File: src/rtl/aes_stream_pkg.sv
// Shared types and FIPS-197 S-box tables for the AES byte-stream cipher.
package aes_stream_pkg;

  typedef logic [7:0] byte_t;

  localparam byte_t SBOX [256] = '{
    8'h63, 8'h7c, 8'h77, 8'h7b, 8'hf2, 8'h6b, 8'h6f, 8'hc5,
    8'h30, 8'h01, 8'h67, 8'h2b, 8'hfe, 8'hd7, 8'hab, 8'h76,
    8'hca, 8'h82, 8'hc9, 8'h7d, 8'hfa, 8'h59, 8'h47, 8'hf0,
    8'had, 8'hd4, 8'ha2, 8'haf, 8'h9c, 8'ha4, 8'h72, 8'hc0,
    8'hb7, 8'hfd, 8'h93, 8'h26, 8'h36, 8'h3f, 8'hf7, 8'hcc,
    8'h34, 8'ha5, 8'he5, 8'hf1, 8'h71, 8'hd8, 8'h31, 8'h15,
    8'h04, 8'hc7, 8'h23, 8'hc3, 8'h18, 8'h96, 8'h05, 8'h9a,
    8'h07, 8'h12, 8'h80, 8'he2, 8'heb, 8'h27, 8'hb2, 8'h75,
    8'h09, 8'h83, 8'h2c, 8'h1a, 8'h1b, 8'h6e, 8'h5a, 8'ha0,
    8'h52, 8'h3b, 8'hd6, 8'hb3, 8'h29, 8'he3, 8'h2f, 8'h84,
    8'h53, 8'hd1, 8'h00, 8'hed, 8'h20, 8'hfc, 8'hb1, 8'h5b,
    8'h6a, 8'hcb, 8'hbe, 8'h39, 8'h4a, 8'h4c, 8'h58, 8'hcf,
    8'hd0, 8'hef, 8'haa, 8'hfb, 8'h43, 8'h4d, 8'h33, 8'h85,
    8'h45, 8'hf9, 8'h02, 8'h7f, 8'h50, 8'h3c, 8'h9f, 8'ha8,
    8'h51, 8'ha3, 8'h40, 8'h8f, 8'h92, 8'h9d, 8'h38, 8'hf5,
    8'hbc, 8'hb6, 8'hda, 8'h21, 8'h10, 8'hff, 8'hf3, 8'hd2,
    8'hcd, 8'h0c, 8'h13, 8'hec, 8'h5f, 8'h97, 8'h44, 8'h17,
    8'hc4, 8'ha7, 8'h7e, 8'h3d, 8'h64, 8'h5d, 8'h19, 8'h73,
    8'h60, 8'h81, 8'h4f, 8'hdc, 8'h22, 8'h2a, 8'h90, 8'h88,
    8'h46, 8'hee, 8'hb8, 8'h14, 8'hde, 8'h5e, 8'h0b, 8'hdb,
    8'he0, 8'h32, 8'h3a, 8'h0a, 8'h49, 8'h06, 8'h24, 8'h5c,
    8'hc2, 8'hd3, 8'hac, 8'h62, 8'h91, 8'h95, 8'he4, 8'h79,
    8'he7, 8'hc8, 8'h37, 8'h6d, 8'h8d, 8'hd5, 8'h4e, 8'ha9,
    8'h6c, 8'h56, 8'hf4, 8'hea, 8'h65, 8'h7a, 8'hae, 8'h08,
    8'hba, 8'h78, 8'h25, 8'h2e, 8'h1c, 8'ha6, 8'hb4, 8'hc6,
    8'he8, 8'hdd, 8'h74, 8'h1f, 8'h4b, 8'hbd, 8'h8b, 8'h8a,
    8'h70, 8'h3e, 8'hb5, 8'h66, 8'h48, 8'h03, 8'hf6, 8'h0e,
    8'h61, 8'h35, 8'h57, 8'hb9, 8'h86, 8'hc1, 8'h1d, 8'h9e,
    8'he1, 8'hf8, 8'h98, 8'h11, 8'h69, 8'hd9, 8'h8e, 8'h94,
    8'h9b, 8'h1e, 8'h87, 8'he9, 8'hce, 8'h55, 8'h28, 8'hdf,
    8'h8c, 8'ha1, 8'h89, 8'h0d, 8'hbf, 8'he6, 8'h42, 8'h68,
    8'h41, 8'h99, 8'h2d, 8'h0f, 8'hb0, 8'h54, 8'hbb, 8'h16
  };

  localparam byte_t INV_SBOX [256] = '{
    8'h52, 8'h09, 8'h6a, 8'hd5, 8'h30, 8'h36, 8'ha5, 8'h38,
    8'hbf, 8'h40, 8'ha3, 8'h9e, 8'h81, 8'hf3, 8'hd7, 8'hfb,
    8'h7c, 8'he3, 8'h39, 8'h82, 8'h9b, 8'h2f, 8'hff, 8'h87,
    8'h34, 8'h8e, 8'h43, 8'h44, 8'hc4, 8'hde, 8'he9, 8'hcb,
    8'h54, 8'h7b, 8'h94, 8'h32, 8'ha6, 8'hc2, 8'h23, 8'h3d,
    8'hee, 8'h4c, 8'h95, 8'h0b, 8'h42, 8'hfa, 8'hc3, 8'h4e,
    8'h08, 8'h2e, 8'ha1, 8'h66, 8'h28, 8'hd9, 8'h24, 8'hb2,
    8'h76, 8'h5b, 8'ha2, 8'h49, 8'h6d, 8'h8b, 8'hd1, 8'h25,
    8'h72, 8'hf8, 8'hf6, 8'h64, 8'h86, 8'h68, 8'h98, 8'h16,
    8'hd4, 8'ha4, 8'h5c, 8'hcc, 8'h5d, 8'h65, 8'hb6, 8'h92,
    8'h6c, 8'h70, 8'h48, 8'h50, 8'hfd, 8'hed, 8'hb9, 8'hda,
    8'h5e, 8'h15, 8'h46, 8'h57, 8'ha7, 8'h8d, 8'h9d, 8'h84,
    8'h90, 8'hd8, 8'hab, 8'h00, 8'h8c, 8'hbc, 8'hd3, 8'h0a,
    8'hf7, 8'he4, 8'h58, 8'h05, 8'hb8, 8'hb3, 8'h45, 8'h06,
    8'hd0, 8'h2c, 8'h1e, 8'h8f, 8'hca, 8'h3f, 8'h0f, 8'h02,
    8'hc1, 8'haf, 8'hbd, 8'h03, 8'h01, 8'h13, 8'h8a, 8'h6b,
    8'h3a, 8'h91, 8'h11, 8'h41, 8'h4f, 8'h67, 8'hdc, 8'hea,
    8'h97, 8'hf2, 8'hcf, 8'hce, 8'hf0, 8'hb4, 8'he6, 8'h73,
    8'h96, 8'hac, 8'h74, 8'h22, 8'he7, 8'had, 8'h35, 8'h85,
    8'he2, 8'hf9, 8'h37, 8'he8, 8'h1c, 8'h75, 8'hdf, 8'h6e,
    8'h47, 8'hf1, 8'h1a, 8'h71, 8'h1d, 8'h29, 8'hc5, 8'h89,
    8'h6f, 8'hb7, 8'h62, 8'h0e, 8'haa, 8'h18, 8'hbe, 8'h1b,
    8'hfc, 8'h56, 8'h3e, 8'h4b, 8'hc6, 8'hd2, 8'h79, 8'h20,
    8'h9a, 8'hdb, 8'hc0, 8'hfe, 8'h78, 8'hcd, 8'h5a, 8'hf4,
    8'h1f, 8'hdd, 8'ha8, 8'h33, 8'h88, 8'h07, 8'hc7, 8'h31,
    8'hb1, 8'h12, 8'h10, 8'h59, 8'h27, 8'h80, 8'hec, 8'h5f,
    8'h60, 8'h51, 8'h7f, 8'ha9, 8'h19, 8'hb5, 8'h4a, 8'h0d,
    8'h2d, 8'he5, 8'h7a, 8'h9f, 8'h93, 8'hc9, 8'h9c, 8'hef,
    8'ha0, 8'he0, 8'h3b, 8'h4d, 8'hae, 8'h2a, 8'hf5, 8'hb0,
    8'hc8, 8'heb, 8'hbb, 8'h3c, 8'h83, 8'h53, 8'h99, 8'h61,
    8'h17, 8'h2b, 8'h04, 8'h7e, 8'hba, 8'h77, 8'hd6, 8'h26,
    8'he1, 8'h69, 8'h14, 8'h63, 8'h55, 8'h21, 8'h0c, 8'h7d
  };

  function automatic byte_t sbox(input byte_t x);
    return SBOX[x];
  endfunction

  function automatic byte_t inv_sbox(input byte_t x);
    return INV_SBOX[x];
  endfunction

endpackage

File: src/rtl/aes_stream_out_fifo.sv
// Two-entry output FIFO decoupling the cipher result from the sink.
module aes_stream_out_fifo #(
  parameter int unsigned Width = 8
) (
  input  logic             clk,
  input  logic             reset,
  input  logic             push,
  input  logic [Width-1:0] wdata,
  input  logic             pop,
  output logic [Width-1:0] rdata,
  output logic             full,
  output logic             empty,
  output logic [1:0]       count
);

  logic [Width-1:0] mem_q [2];
  logic             wr_ptr_q, rd_ptr_q;
  logic [1:0]       count_q, count_d;
  logic             do_push, do_pop;

  assign do_push = push & ~full;
  assign do_pop  = pop & ~empty;

  always_comb begin
    count_d = count_q;
    if (do_push && !do_pop) begin
      count_d = count_q + 2'd1;
    end else if (do_pop && !do_push) begin
      count_d = count_q - 2'd1;
    end
  end

  always_ff @(posedge clk) begin
    if (reset) begin
      mem_q[0] <= '0;
      mem_q[1] <= '0;
      wr_ptr_q <= 1'b0;
      rd_ptr_q <= 1'b0;
      count_q  <= 2'd0;
    end else begin
      if (do_push) begin
        mem_q[wr_ptr_q] <= wdata;
      end
      wr_ptr_q <= wr_ptr_q ^ do_push;
      rd_ptr_q <= rd_ptr_q ^ do_pop;
      count_q  <= count_d;
    end
  end

  assign rdata = mem_q[rd_ptr_q];
  assign full  = (count_q == 2'd2);
  assign empty = (count_q == 2'd0);
  assign count = count_q;

endmodule

File: src/rtl/aes_stream_cipher.sv
// Multi-lane AES S-box stream cipher with rotating key, byte chaining and a
// two-entry output buffer.
module aes_stream_cipher
  import aes_stream_pkg::*;
#(
  parameter int unsigned LANES     = 1,
  parameter int unsigned KEY_BYTES = 1
) (
  input  logic                   clk,
  input  logic                   reset,
  input  logic                   new_message,
  input  logic [8*KEY_BYTES-1:0] key,
  input  logic                   decrypt,
  input  logic [8*LANES-1:0]     data_in,
  input  logic                   valid_in,
  output logic                   ready_in,
  output logic [8*LANES-1:0]     data_out,
  output logic                   valid_out,
  input  logic                   ready_out
);

  // One spare bit so (index + step) never overflows before the wrap.
  localparam int unsigned KidxW     = $clog2(KEY_BYTES) + 1;
  localparam int unsigned LaneStepI = LANES % KEY_BYTES;
  localparam logic [KidxW-1:0] KeyBytesV = KEY_BYTES[KidxW-1:0];
  localparam logic [KidxW-1:0] LaneStep  = LaneStepI[KidxW-1:0];

  // Both operands are below KEY_BYTES, so one conditional subtract wraps.
  function automatic logic [KidxW-1:0] wrap_add(input logic [KidxW-1:0] a,
                                                input logic [KidxW-1:0] b);
    logic [KidxW-1:0] sum;
    sum = a + b;
    return (sum >= KeyBytesV) ? sum - KeyBytesV : sum;
  endfunction

  logic [8*KEY_BYTES-1:0] key_q, key_d, eff_key;
  logic                   mode_q, mode_d, eff_mode;
  byte_t                  chain_q, chain_d, eff_chain;
  logic [KidxW-1:0]       kidx_q, kidx_d, eff_kidx;

  byte_t                  prev [LANES+1];
  logic [8*LANES-1:0]     result;
  logic                   accept;
  logic                   fifo_full, fifo_empty;
  logic [1:0]             fifo_count;

  // A beat arriving with new_message already sees the fresh message state.
  assign eff_key   = new_message ? key : key_q;
  assign eff_mode  = new_message ? decrypt : mode_q;
  assign eff_chain = new_message ? 8'h00 : chain_q;
  assign eff_kidx  = new_message ? '0 : kidx_q;

  assign prev[0] = eff_chain;

  for (genvar j = 0; j < LANES; j++) begin : g_lane
    localparam int unsigned JModI = j % KEY_BYTES;
    localparam logic [KidxW-1:0] JMod = JModI[KidxW-1:0];

    logic [KidxW-1:0] sel;
    byte_t            k, b_in, enc;

    assign sel  = wrap_add(eff_kidx, JMod);
    assign k    = 8'(eff_key >> {sel, 3'b000});
    assign b_in = data_in[8*j +: 8];
    assign enc  = sbox(b_in ^ k ^ prev[j]);

    assign result[8*j +: 8] = eff_mode ? (inv_sbox(b_in) ^ k ^ prev[j]) : enc;
    // Chaining always follows the ciphertext side, whatever the mode.
    assign prev[j+1]        = eff_mode ? b_in : enc;
  end

  assign ready_in  = ~fifo_full;
  assign valid_out = (fifo_count != 2'd0);
  assign accept    = valid_in & ready_in;

  always_comb begin
    key_d   = key_q;
    mode_d  = mode_q;
    chain_d = chain_q;
    kidx_d  = kidx_q;
    if (new_message) begin
      key_d   = key;
      mode_d  = decrypt;
      chain_d = 8'h00;
      kidx_d  = '0;
    end
    if (accept) begin
      chain_d = prev[LANES];
      kidx_d  = wrap_add(eff_kidx, LaneStep);
    end
  end

  always_ff @(posedge clk) begin
    if (reset) begin
      key_q   <= '0;
      mode_q  <= 1'b0;
      chain_q <= 8'h00;
      kidx_q  <= '0;
    end else begin
      key_q   <= key_d;
      mode_q  <= mode_d;
      chain_q <= chain_d;
      kidx_q  <= kidx_d;
    end
  end

  aes_stream_out_fifo #(
    .Width(8*LANES)
  ) u_out_fifo (
    .clk   (clk),
    .reset (reset),
    .push  (accept),
    .wdata (result),
    .pop   (ready_out & ~fifo_empty),
    .rdata (data_out),
    .full  (fifo_full),
    .empty (fifo_empty),
    .count (fifo_count)
  );

endmodule

File: config.mk
export PLATFORM = ihp-sg13g2
export DESIGN_NAME = aes_stream_cipher
export DESIGN_NICKNAME = d
export VERILOG_FILES = /design/src/rtl/aes_stream_pkg.sv /design/src/rtl/aes_stream_out_fifo.sv /design/src/rtl/aes_stream_cipher.sv
export SDC_FILE = /design/constraint.sdc
export NUM_CORES = 1
export LEC_CHECK = 0
export ABC_AREA = 0
export BUFFER_PORTS_ARGS = -buffer_cell sg13g2_buf_2
export CAP_MARGIN = 15
export CORE_AREA = 20 20 255 258
export CTS_CLUSTER_DIAMETER = 60
export DETAILED_ROUTE_END_ITERATION = 10
export DIE_AREA = 0 0 275 278
export HOLD_SLACK_MARGIN = 0.05
export SETUP_SLACK_MARGIN = 0.5
export SLEW_MARGIN = 20
export SYNTH_ARGS = -nofsm -noshare
export SYNTH_HDL_FRONTEND = slang
export SYNTH_HIERARCHICAL = 1
export SYNTH_SLANG_ARGS = --single-unit
File: constraint.sdc
create_clock -name clk -period 2.3 [get_ports clk]
set_input_delay 0 -clock clk [delete_from_list [all_inputs] [get_ports clk]]
set_output_delay 0 -clock clk [all_outputs]
set_load 0.05 [all_outputs]
==> results of run 1 <==
[power breakdown]
| part | switching (mW) | total [mW] | internal [mW] |
|---|---|---|---|
| clock network | 0.183 | 0.476 | 0.291 |
| registers | 0.0267 | 0.987 | 0.960 |
| logic | 1.70 | 2.89 | 1.19 |
| total | 1.90 | 4.35 | 2.44 |
[tightest hold or removal path: cells and delay by family]
family / cells / cell delay (ns)
buffers and inverters: 1 / 0.07
AND/OR/NAND/NOR: 1 / 0.07
AO/OA/AOI/OAI: 1 / 0.07
[final timing paths]
| check | to | slack (ns) | cells past startpoint |
|---|---|---|---|
| hold / removal | key_q[1]$_SDFF_PP0_ | 0.08 | 3 |
| setup / recovery | u_out_fifo/mem_q[0][5]$_SDFFCE_PN0P_ | -0.02 | 24 |
| setup reg to reg | u_out_fifo/mem_q[0][5]$_SDFFCE_PN0P_ | -0.02 | 24 |
| hold reg to reg | chain_q[2]$_SDFF_PP0_ | 0.31 | 2 |
[sequential cells by signal (all words and copies together), names as in the netlist]
name,count
u_out_fifo/count,2
mode_q,1
u_out_fifo/wr_ptr_q,1
key_q,8
u_out_fifo/rd_ptr_q,1
u_out_fifo/mem_q,16
chain_q,8
[synth_stat cells (all sizes together), types with 36 or more instances]
library cell and count:
buf 182, a21oi 153, mux2 42, nand2b 39, a22oi 78, nor3 36, nor2 152, dfrbpq 37
a221oi 89, o21ai 231, nand2 190, nand3 54
[what timing repair did]
action | 4_1_cts | 5_1_grt
setup buffers | 70 | 44
endpoints found under the setup margin | 24 | 24
hold buffers | 3 | 0
pin swaps | 39 | 72
resized for setup | 95 | 85
endpoints found under the hold margin | 3 | 0
[metrics by stage]
step | cell area, µm² | utilization | power (mW) | setup slack, ns | hold slack [ns]
2_1_floorplan | 16600 | - | 2.58 | 0.503 | 0.106
3_3_place_gp | 17900 | 0.324 | 3.30 | 0.0763 | 0.219
3_5_place_dp | 17900 | 0.325 | 3.31 | -0.265 | 0.223
4_1_cts | 19200 | 0.349 | 4.01 | 0.138 | 0.0693
5_1_grt | 20100 | 0.365 | 4.53 | -0.109 | 0.0798
6_report | 20100 | 0.365 | 4.35 | -0.0180 | 0.0753
[metal layers]
layer,wire length (µm),global-route usage,up-vias
Metal5,1030,0.00192,-
Metal4,11100,0.0208,135
Metal3,24800,0.146,1610
Metal2,24600,0.248,6391
Metal1,-,-,6131
[cell type report]
| type | count | area, µm² | share of cell area |
|---|---|---|---|
| multi-input cells | 1246 | 12600 | 0.628 |
| repair buffers | 508 | 5040 | 0.251 |
| flip-flops and latches | 37 | 1820 | 0.0906 |
| tie cells | 37 | 269 | 0.0134 |
| clock buffers | 9 | 212 | 0.0106 |
| inverters | 17 | 107 | 0.00533 |
| clock inverters | 3 | 16.3 | 0.000813 |
[logic make-up (layout without fill, tap and decap cells)]
family,Yosys count,after routing,share of synthesized area
buf+inv,199,537,0.132
xor+xnor,27,27,0.0240
other cells,2,37,0.000888
mux,45,45,0.0539
flops,37,37,0.111
simple gates,596,596,0.312
compound gates,578,578,0.366
==> impl_metrics.toml, run 1 <==
[run_status]
status = "complete, but fails checks"
violations = "negative setup slack"

[global_routing]
grt_use_total = 0.101
antenna_found_initial = 0
grt_overflow = 0
grt_pass1_wl_mm = 90.8
grt_pass1_vias = 12870
grt_max_degree = 9

[route]
wire_per_inst_um = 33.2
route.detailed.drc = 0
wl_mm = 61.6
drt_first_pass_iters = 5
vias_per_cell = 7.68
postRouteAntennaNets = 0
drt_iter0_drc = 1795
vias = 14267

[sta]
slew_headroom = 0.864
layout_min_cycle_time_ns = 2.32
skew_ns = 0.00385
rsz0062_at_grt = "true"
final_max_slew_viol_count = 0
fmax_ghz = 0.431
worst_slack_ns = -0.0180
finalHoldViolations = 0
tns_ns = -0.0275
setup_violations = 2
fin_crit_sh = 1.01
drv_fanout = 0
tightest_slew_ns = 0.341

[synth]
yosys.area.top_type_share = 0.128
yosys_warnings = 4
syn_area_um2 = 16300
ys_seq_area_frac = 0.111
synthCells = 1484
synth_area_per_cell_um2 = 11.0
synth_ff_type = "dfrbpq_1"
synth.area.top_cells = "o21ai_1 (13%), dfrbpq_1 (11%), a21oi_1 (8.3%), a221oi_1 (7.9%), nand2_1 (7.8%)"
netlist-cell-type-count = 40
synth_top_area_cell = "o21ai_1"
synth_seq_cells = 37

[finish]
final_common_cell = "buf_1"
drive_gt1_frac = 0.162
num-fill-cells = 3656
syn2layout_area_growth_pct = 22.9
mostFrequentLayoutCells = "buf_1 (328), o21ai_1 (231), nand2_1 (160)"
fin_nets = 1878
antenna_cells = 0
fin_cells = 1857

[placement]
hpwl_mm = 46.9
place_inst = 1728
port_buffers = 31
gp_congestion = 0.614

[power_and_ir_drop]
leakage_nw = 2280
peakVddDrop_mv = 6.60
power_density_nw_per_um2 = 216

[cts]
cts.sink_count = 37
clk_path_buf_depth = 2
cts_tree = "built"
htree_num_levels = 3
insertion_delay_ns = 0.17
cts_made_buffers = 9
cts_root_buf = "buf_8"
path_clk_slew_ns = 0.03

[setup_path]
path_buf_inv = 18
cpMostUsedCell = "buf_1"
required_ns = 2.35
endpoint_kind = "register"
max_stage_delay_ns = 0.18
rr_startpoint = "chain_q[5]$_SDFF_PP0_"
crit_family = "buffers and inverters"
critPathMaxFanout = 2
startpoint_type = "register"
path_class = "reg2reg"
cp-startpoint = "chain_q[5]$_SDFF_PP0_"
worstPathArrival_ns = 2.37
critPathSlowestCell = "dfrbpq_1"
crit_chain = "xnor2_1 -> buf_1 -> buf_1 -> buf_1 -> buf_1 -> buf_1 -> buf_1 -> buf_1 -> buf_1 -> buf_1 -> buf_1 -> buf_1 -> buf_1 -> buf_2 -> buf_2 -> buf_1 -> buf_1 -> buf_2 -> buf_2 -> o21ai_1 -> xor2_1 -> o21ai_1 -> nor2b_2 -> mux2_1"

[worst_hold_path]
hold_start = "key[1]"
hold_class = "in2reg"

[floorplan]
core_um2 = 55000
tapCellCount = 0
chipHeight_um = 278
die_x_um = 275
initial_core_util = 0.297
row_count = 62
io_pins = 32
dieArea_um2 = 76500

[flow_run]
maxCapViolCount = 0
No activity file was read; power rests on OpenSTA's default activity.
==> run 2: changes to the inputs <==
--- a/config.mk
+++ b/config.mk
@@ -12,7 +12,9 @@
 export CTS_CLUSTER_DIAMETER = 60
 export DETAILED_ROUTE_END_ITERATION = 10
 export DIE_AREA = 0 0 275 278
+export GPL_ROUTABILITY_DRIVEN = 1
 export HOLD_SLACK_MARGIN = 0.05
+export PLACE_DENSITY = 0.51
 export SETUP_SLACK_MARGIN = 0.5
 export SLEW_MARGIN = 20
 export SYNTH_ARGS = -nofsm -noshare
==> run 2 against run 1 <==
Effect of this change:
- the run still ends with negative setup slack unresolved
- cell area rose by 2.5%
- clock skew rose by 0.0016 ns
- count of clock-buffer cells in the layout did not move
- hold slack got worse by 0.017 ns
- critical path depth did not move
- setup slack got worse by 0.018 ns
- non-clock buffer count rose by 69
- first-iteration DRC count fell by 6.6%
- combinational power rose by 2%
- power rose by 1.9%
- sequential share of layout area fell by 0.19 points
- utilization rose by 0.90 points
==> impl_metrics.toml, run 2 (synthesis gave the netlist of run 1 again) <==
[global_routing]
grt_overflow = 0
grt_pass1_vias = 13049
antenna_found_initial = 0
grt_pass1_wl_mm = 94.6
grt_max_degree = 9
grt_util_metal3 = 0.169
gr-usage-metal2 = 0.251
grt_use_total = 0.107
busiest_layer = "Metal2"
use_metal4 = 0.0179

[run_status]
violations = "negative setup slack"
status = "complete, but fails checks"

[sta]
fin_crit_sh = 1.02
worst_slack_ns = -0.0358
drv_fanout = 0
skew_ns = 0.00545
finalHoldViolations = 0
final_max_slew_viol_count = 0
layout_min_cycle_time_ns = 2.34
setup_violations = 2
slew_headroom = 0.797
rsz0062_at_grt = "true"
tightest_slew_ns = 0.509
fmax_ghz = 0.428

[finish]
fin_area_um2 = 20600
antenna_cells = 0
top_regs = "u_out_fifo/mem_q x16, chain_q x8, key_q x8"
fin_nets = 1947
fin_util = 0.374
num-fill-cells = 3705
largest_reg_flops = 16
mostFrequentLayoutCells = "buf_1 (371), o21ai_1 (231), nand2_1 (157)"
largest_register = "u_out_fifo/mem_q"
final_common_cell = "buf_1"
drive_gt1_frac = 0.171
syn2layout_area_growth_pct = 25.9

[setup_path]
worstPathArrival_ns = 2.39
max_stage_delay_ns = 0.19
crit_family = "buffers and inverters"
startpoint_type = "register"
path_buf_inv = 18
cpMostUsedCell = "buf_1"
crit_chain = "xnor2_1 -> buf_1 -> buf_1 -> buf_1 -> buf_1 -> buf_1 -> buf_1 -> buf_2 -> buf_2 -> buf_1 -> buf_1 -> buf_1 -> buf_1 -> buf_1 -> buf_1 -> buf_1 -> buf_1 -> buf_1 -> o21ai_1 -> xnor2_1 -> buf_4 -> o21ai_1 -> nor2b_2 -> mux2_1"
endpoint_kind = "register"
critPathSlowestCell = "dfrbpq_2"
rr_startpoint = "chain_q[4]$_SDFF_PP0_"
reg2reg_setup_slack_ns = -0.04
required_ns = 2.35
path_class = "reg2reg"
rr_endpoint = "u_out_fifo/mem_q[0][4]$_SDFFCE_PN0P_"
critPathMaxFanout = 2
reg2regPathDepth = 24

[floorplan]
chipHeight_um = 278
initial_core_util = 0.297
row_count = 62
die_x_um = 275
tapCellCount = 0
io_pins = 32
core_um2 = 55000
dieArea_um2 = 76500

[route]
postRouteAntennaNets = 0
route.detailed.drc = 0
wl_mm = 65.7
drt_iter0_drc = 1676
wire_per_inst_um = 34.1
vias_per_cell = 7.33
vias = 14108
drt_first_pass_iters = 5

[placement]
gp_congestion = 0.607
port_buffers = 31
hpwl_mm = 50.2
dpl-instance-area_um2 = 18100

[cts]
cts.sink_count = 37
htree_num_levels = 3
cts_root_buf = "buf_8"
insertion_delay_ns = 0.17
cts_made_buffers = 9
clk_path_buf_depth = 2
cts_tree = "built"
path_clk_slew_ns = 0.03

[worst_hold_path]
hold_start = "key[6]"
holdPathEnd = "key_q[6]$_SDFF_PP0_"
hold_depth = 3
hold_class = "in2reg"

[flow_run]
maxCapViolCount = 0

[power_and_ir_drop]
power_density_nw_per_um2 = 215
leakage_nw = 2250
peakVddDrop_mv = 5.13
[run 2: cell count changes in the layout (fill, tap and decap cells not counted), moves of 3 or more]
cell,change
buf_8,+10
buf_16,-6
buf_1,+43
nor3_1,+5
dfrbpq_1,-3
nand2_2,+3
nand2_1,-3
nor3_2,-5
buf_2,+16
dfrbpq_2,+3
buf_4,+7
[run 2: stage by stage]
step | hold WS [ns] | TNS [ns] | power, mW | cells | setup slack, ns
after floorplan | 0.106 | 0 | 2.58 | 1519 | 0.503
after global placement | 0.177 | -0.418 | 3.40 | 1749 | -0.150
after detailed placement | 0.175 | -0.340 | 3.37 | 1749 | -0.112
after CTS | 0.0509 | 0 | 4.14 | 1866 | 0.135
after global routing | 0.0606 | -0.729 | 4.63 | 1926 | -0.168
final | 0.0587 | -0.0694 | 4.43 | 1926 | -0.0358
[run 2: area by class of cell]
| type | count | area, µm² | area share |
|---|---|---|---|
| clock buffer | 9 | 212 | 0.0103 |
| clock inverter | 3 | 16.3 | 0.000793 |
| inverter | 17 | 102 | 0.00494 |
| multi-input combinational | 1246 | 12600 | 0.613 |
| sequential | 37 | 1830 | 0.0887 |
| tie | 37 | 269 | 0.0130 |
| timing repair buffer | 577 | 5550 | 0.270 |
[run 2: timing repair]
item                                    in CTS  in global routing
setup buffers                              103                 60
resized for setup                           99                 86
endpoints found under the setup margin      24                 24
pin swaps                                   53                 65
hold buffers                                 2                  0
hold endpoints to repair                     2                  0
[run 2: worst register-to-register path, stage delays in order (launching register included)]
cell and delay, ns:
dfrbpq_2 0.19, xnor2_1 0.11, buf_1 0.08, buf_1 0.06, buf_1 0.07, buf_1 0.06, buf_1 0.07, buf_1 0.07
buf_2 0.08, buf_2 0.07, buf_1 0.06, buf_1 0.08, buf_1 0.08, buf_1 0.07, buf_1 0.06, buf_1 0.06
buf_1 0.06, buf_1 0.07, buf_1 0.07, o21ai_1 0.17, xnor2_1 0.10, buf_4 0.09, o21ai_1 0.13, nor2b_2 0.15
mux2_1 0.10
[run 2: layer usage]
metal,up-vias,share of wire,wire [µm]
Metal5,-,0.011,745
Metal4,104,0.14,9410
Metal3,1261,0.43,28400
Metal2,6480,0.41,27200
Metal1,6263,-,-
[run 2: how the worst max path moves through the flow]
stage	startpoint	end	slack, ns	cells after the start
floorplan	key_q[1]$_SDFF_PP0_	u_out_fifo/mem_q[1][1]$_SDFFCE_PN0P_	0.50	14
global placement	new_message	u_out_fifo/mem_q[1][4]$_SDFFCE_PN0P_	-0.15	16
detailed placement	new_message	u_out_fifo/mem_q[0][4]$_SDFFCE_PN0P_	-0.11	16
CTS	chain_q[3]$_SDFF_PP0_	u_out_fifo/mem_q[1][2]$_SDFFCE_PN0P_	0.14	15
global route	chain_q[3]$_SDFF_PP0_	chain_q[3]$_SDFF_PP0_	-0.17	26
finish	chain_q[4]$_SDFF_PP0_	u_out_fifo/mem_q[0][4]$_SDFFCE_PN0P_	-0.04	24
[run 2: where the power goes]
| group | internal [mW] | switching, mW |
|---|---|---|
| sequential | 0.961 | 0.0273 |
| clock | 0.291 | 0.187 |
| combinational | 1.22 | 1.74 |
==> run 3: changes to the inputs <==
--- a/config.mk
+++ b/config.mk
@@ -8,14 +8,15 @@
 export ABC_AREA = 0
 export BUFFER_PORTS_ARGS = -buffer_cell sg13g2_buf_2
 export CAP_MARGIN = 15
-export CORE_AREA = 20 20 255 258
+export CORE_AREA = 20 20 212 215
 export CTS_CLUSTER_DIAMETER = 60
 export DETAILED_ROUTE_END_ITERATION = 10
-export DIE_AREA = 0 0 275 278
+export DIE_AREA = 0 0 232 235
 export GPL_ROUTABILITY_DRIVEN = 1
 export HOLD_SLACK_MARGIN = 0.05
-export PLACE_DENSITY = 0.51
-export SETUP_SLACK_MARGIN = 0.5
+export PLACE_DENSITY = 0.68
+export SETUP_SLACK_MARGIN = 0.15
+export SKIP_CTS_REPAIR_TIMING = 1
 export SLEW_MARGIN = 20
 export SYNTH_ARGS = -nofsm -noshare
 export SYNTH_HDL_FRONTEND = slang
==> run 3 against run 2 <==
Effect of this change:
- the run now ends clean
- sequential cell count did not move
- utilization rose by 16 points
- via count fell by 0.54%
- combinational power fell by 7.8%
- critical path depth did not move
- critical path type unchanged
- highest routed layer unchanged
==> impl_metrics.toml, run 3 (synthesis gave the netlist of run 1 again) <==
[finish]
drive_gt1_frac = 0.154
multi_input_area_um2 = 12600
mostFrequentLayoutCells = "buf_1 (285), o21ai_1 (231), nand2_1 (161)"
top_regs = "u_out_fifo/mem_q x16, chain_q x8, key_q x8"
fin_nets = 1819
largest_reg_flops = 16
num-fill-cells = 2174
final_common_cell = "buf_1"
antenna_cells = 0
largest_register = "u_out_fifo/mem_q"
register_area_um2 = 1820
syn2layout_area_growth_pct = 17.8

[setup_path]
crit_chain = "xnor2_1 -> buf_1 -> buf_1 -> buf_1 -> buf_1 -> buf_1 -> buf_1 -> buf_1 -> buf_1 -> buf_1 -> buf_1 -> buf_1 -> buf_1 -> buf_1 -> buf_1 -> buf_1 -> buf_1 -> buf_1 -> o21ai_1 -> xnor2_1 -> nand2_1 -> and2_1 -> nor2b_2 -> mux2_1"
reg2reg_setup_slack_ns = 0.08
path_buf_inv = 17
required_ns = 2.36
cpMostUsedCell = "buf_1"
endpoint_kind = "register"
rr_startpoint = "chain_q[0]$_SDFF_PP0_"
startpoint_type = "register"
reg2regPathDepth = 24
path_class = "reg2reg"
max_stage_delay_ns = 0.19
rr_endpoint = "u_out_fifo/mem_q[0][0]$_SDFFCE_PN0P_"
critPathSlowestCell = "dfrbpq_1"
crit_family = "buffers and inverters"
critPathMaxFanout = 2
worstPathArrival_ns = 2.27

[route]
highest_layer = "Metal5"
drt_first_pass_iters = 6
route.detailed.drc = 0
vias = 14032
drt_iter0_drc = 2161
postRouteAntennaNets = 0
wl_mm = 59.5
metal2Wirelength_mm = 21.5
wire_per_inst_um = 33.1
dr_wl_metal4_mm = 9.95
route.metal3.wl_mm = 26.4
vias_per_cell = 7.80

[sta]
fin_crit_sh = 0.964
drv_fanout = 0
tightest_slew_ns = 0.546
finalHoldViolations = 0
setup_violations = 0
holdWs_ns = 0.0402
worst_slack_ns = 0.0830
final_max_slew_viol_count = 0
layout_min_cycle_time_ns = 2.22
slew_headroom = 0.782
fmax_ghz = 0.451
skew_ns = 0.00226
rsz0062_at_grt = "true"

[cts]
cts_tree = "built"
insertion_delay_ns = 0.17
path_clk_slew_ns = 0.03
clk_path_buf_depth = 2
cts_root_buf = "buf_8"
cts.sink_count = 37
htree_num_levels = 3
cts_made_buffers = 9

[global_routing]
grt_max_degree = 9
grt_pass1_wl_mm = 85.9
grt_use_total = 0.134
antenna_found_initial = 0
grt_overflow = 0
grt_pass1_vias = 12278

[worst_hold_path]
hold_class = "in2reg"
hold_start = "key[7]"
holdPathEnd = "key_q[7]$_SDFF_PP0_"
hold_depth = 3

[placement]
post-place-ws_ns = -0.0702
gp_congestion = 0.681
port_buffers = 31
hpwl_mm = 45.6

[power_and_ir_drop]
p_sw_frac = 0.448
peakVddDrop_mv = 5.19
power_frac_comb = 0.650
clockPowerShare = 0.114
pwr-share-seq = 0.236
p_sw_mw = 1.88
leakage_nw = 1160
p_int_mw = 2.32
power_density_nw_per_um2 = 218

[run_status]
status = "completed"

[floorplan]
dieArea_um2 = 54500
core_um2 = 36200
row_count = 50
die_x_um = 232
io_pins = 32
tapCellCount = 0
initial_core_util = 0.452
chipHeight_um = 235

[flow_run]
maxCapViolCount = 0
run 3: how the worst max path moves through the flow:
stage | cells after the start | startpoint | slack [ns] | end
floorplan | 13 | key_q[0]$_SDFF_PP0_ | 0.50 | u_out_fifo/mem_q[0][2]$_SDFFCE_PN0P_
global placement | 13 | key_q[0]$_SDFF_PP0_ | 0.02 | u_out_fifo/mem_q[1][7]$_SDFFCE_PN0P_
detailed placement | 16 | new_message | -0.07 | u_out_fifo/mem_q[0][7]$_SDFFCE_PN0P_
CTS | 14 | key_q[3]$_SDFF_PP0_ | -0.07 | u_out_fifo/mem_q[0][7]$_SDFFCE_PN0P_
global route | 24 | chain_q[0]$_SDFF_PP0_ | -0.05 | u_out_fifo/mem_q[1][0]$_SDFFCE_PN0P_
finish | 24 | chain_q[0]$_SDFF_PP0_ | 0.08 | u_out_fifo/mem_q[0][0]$_SDFFCE_PN0P_
run 3: through the flow:
stage	instances	power, mW	cell area, µm²	util	setup TNS [ns]
finish	1798	4.20	19300	0.532	0
floorplan	1519	2.58	16600	-	0
global placement	1703	3.26	17700	0.488	0
global route	1798	4.35	19300	0.532	-0.125
CTS	1716	3.77	17900	0.495	-0.318
detailed placement	1704	3.28	17700	0.488	-0.303
run 3: per-layer routing:
layer,vias up,track usage
Metal5,-,0.00308
Metal1,6000,-
Metal4,265,0.0209
Metal2,6110,0.299
Metal3,1657,0.223
run 3: power groups by stage:
stage               clock, mW  sequential [mW]  combinational (mW)
floorplan                   0            0.983                1.60
finish                  0.479            0.989                2.73
global placement            0            0.991                2.27
CTS                     0.484            0.987                2.29
global route            0.514            0.994                2.85
detailed placement          0            0.994                2.28
run 3: area by class of cell:
class	instances	area share
timing repair buffer	449	0.221
inverter	17	0.00527
multi-input combinational	1246	0.653
clock buffer	9	0.0110
sequential	37	0.0946
clock inverter	3	0.000848
tie	37	0.0139
run 3: tightest hold or removal path: stages:
cell	delay, ns
buf_2	0.06
nand2_1	0.05
a21oi_1	0.06
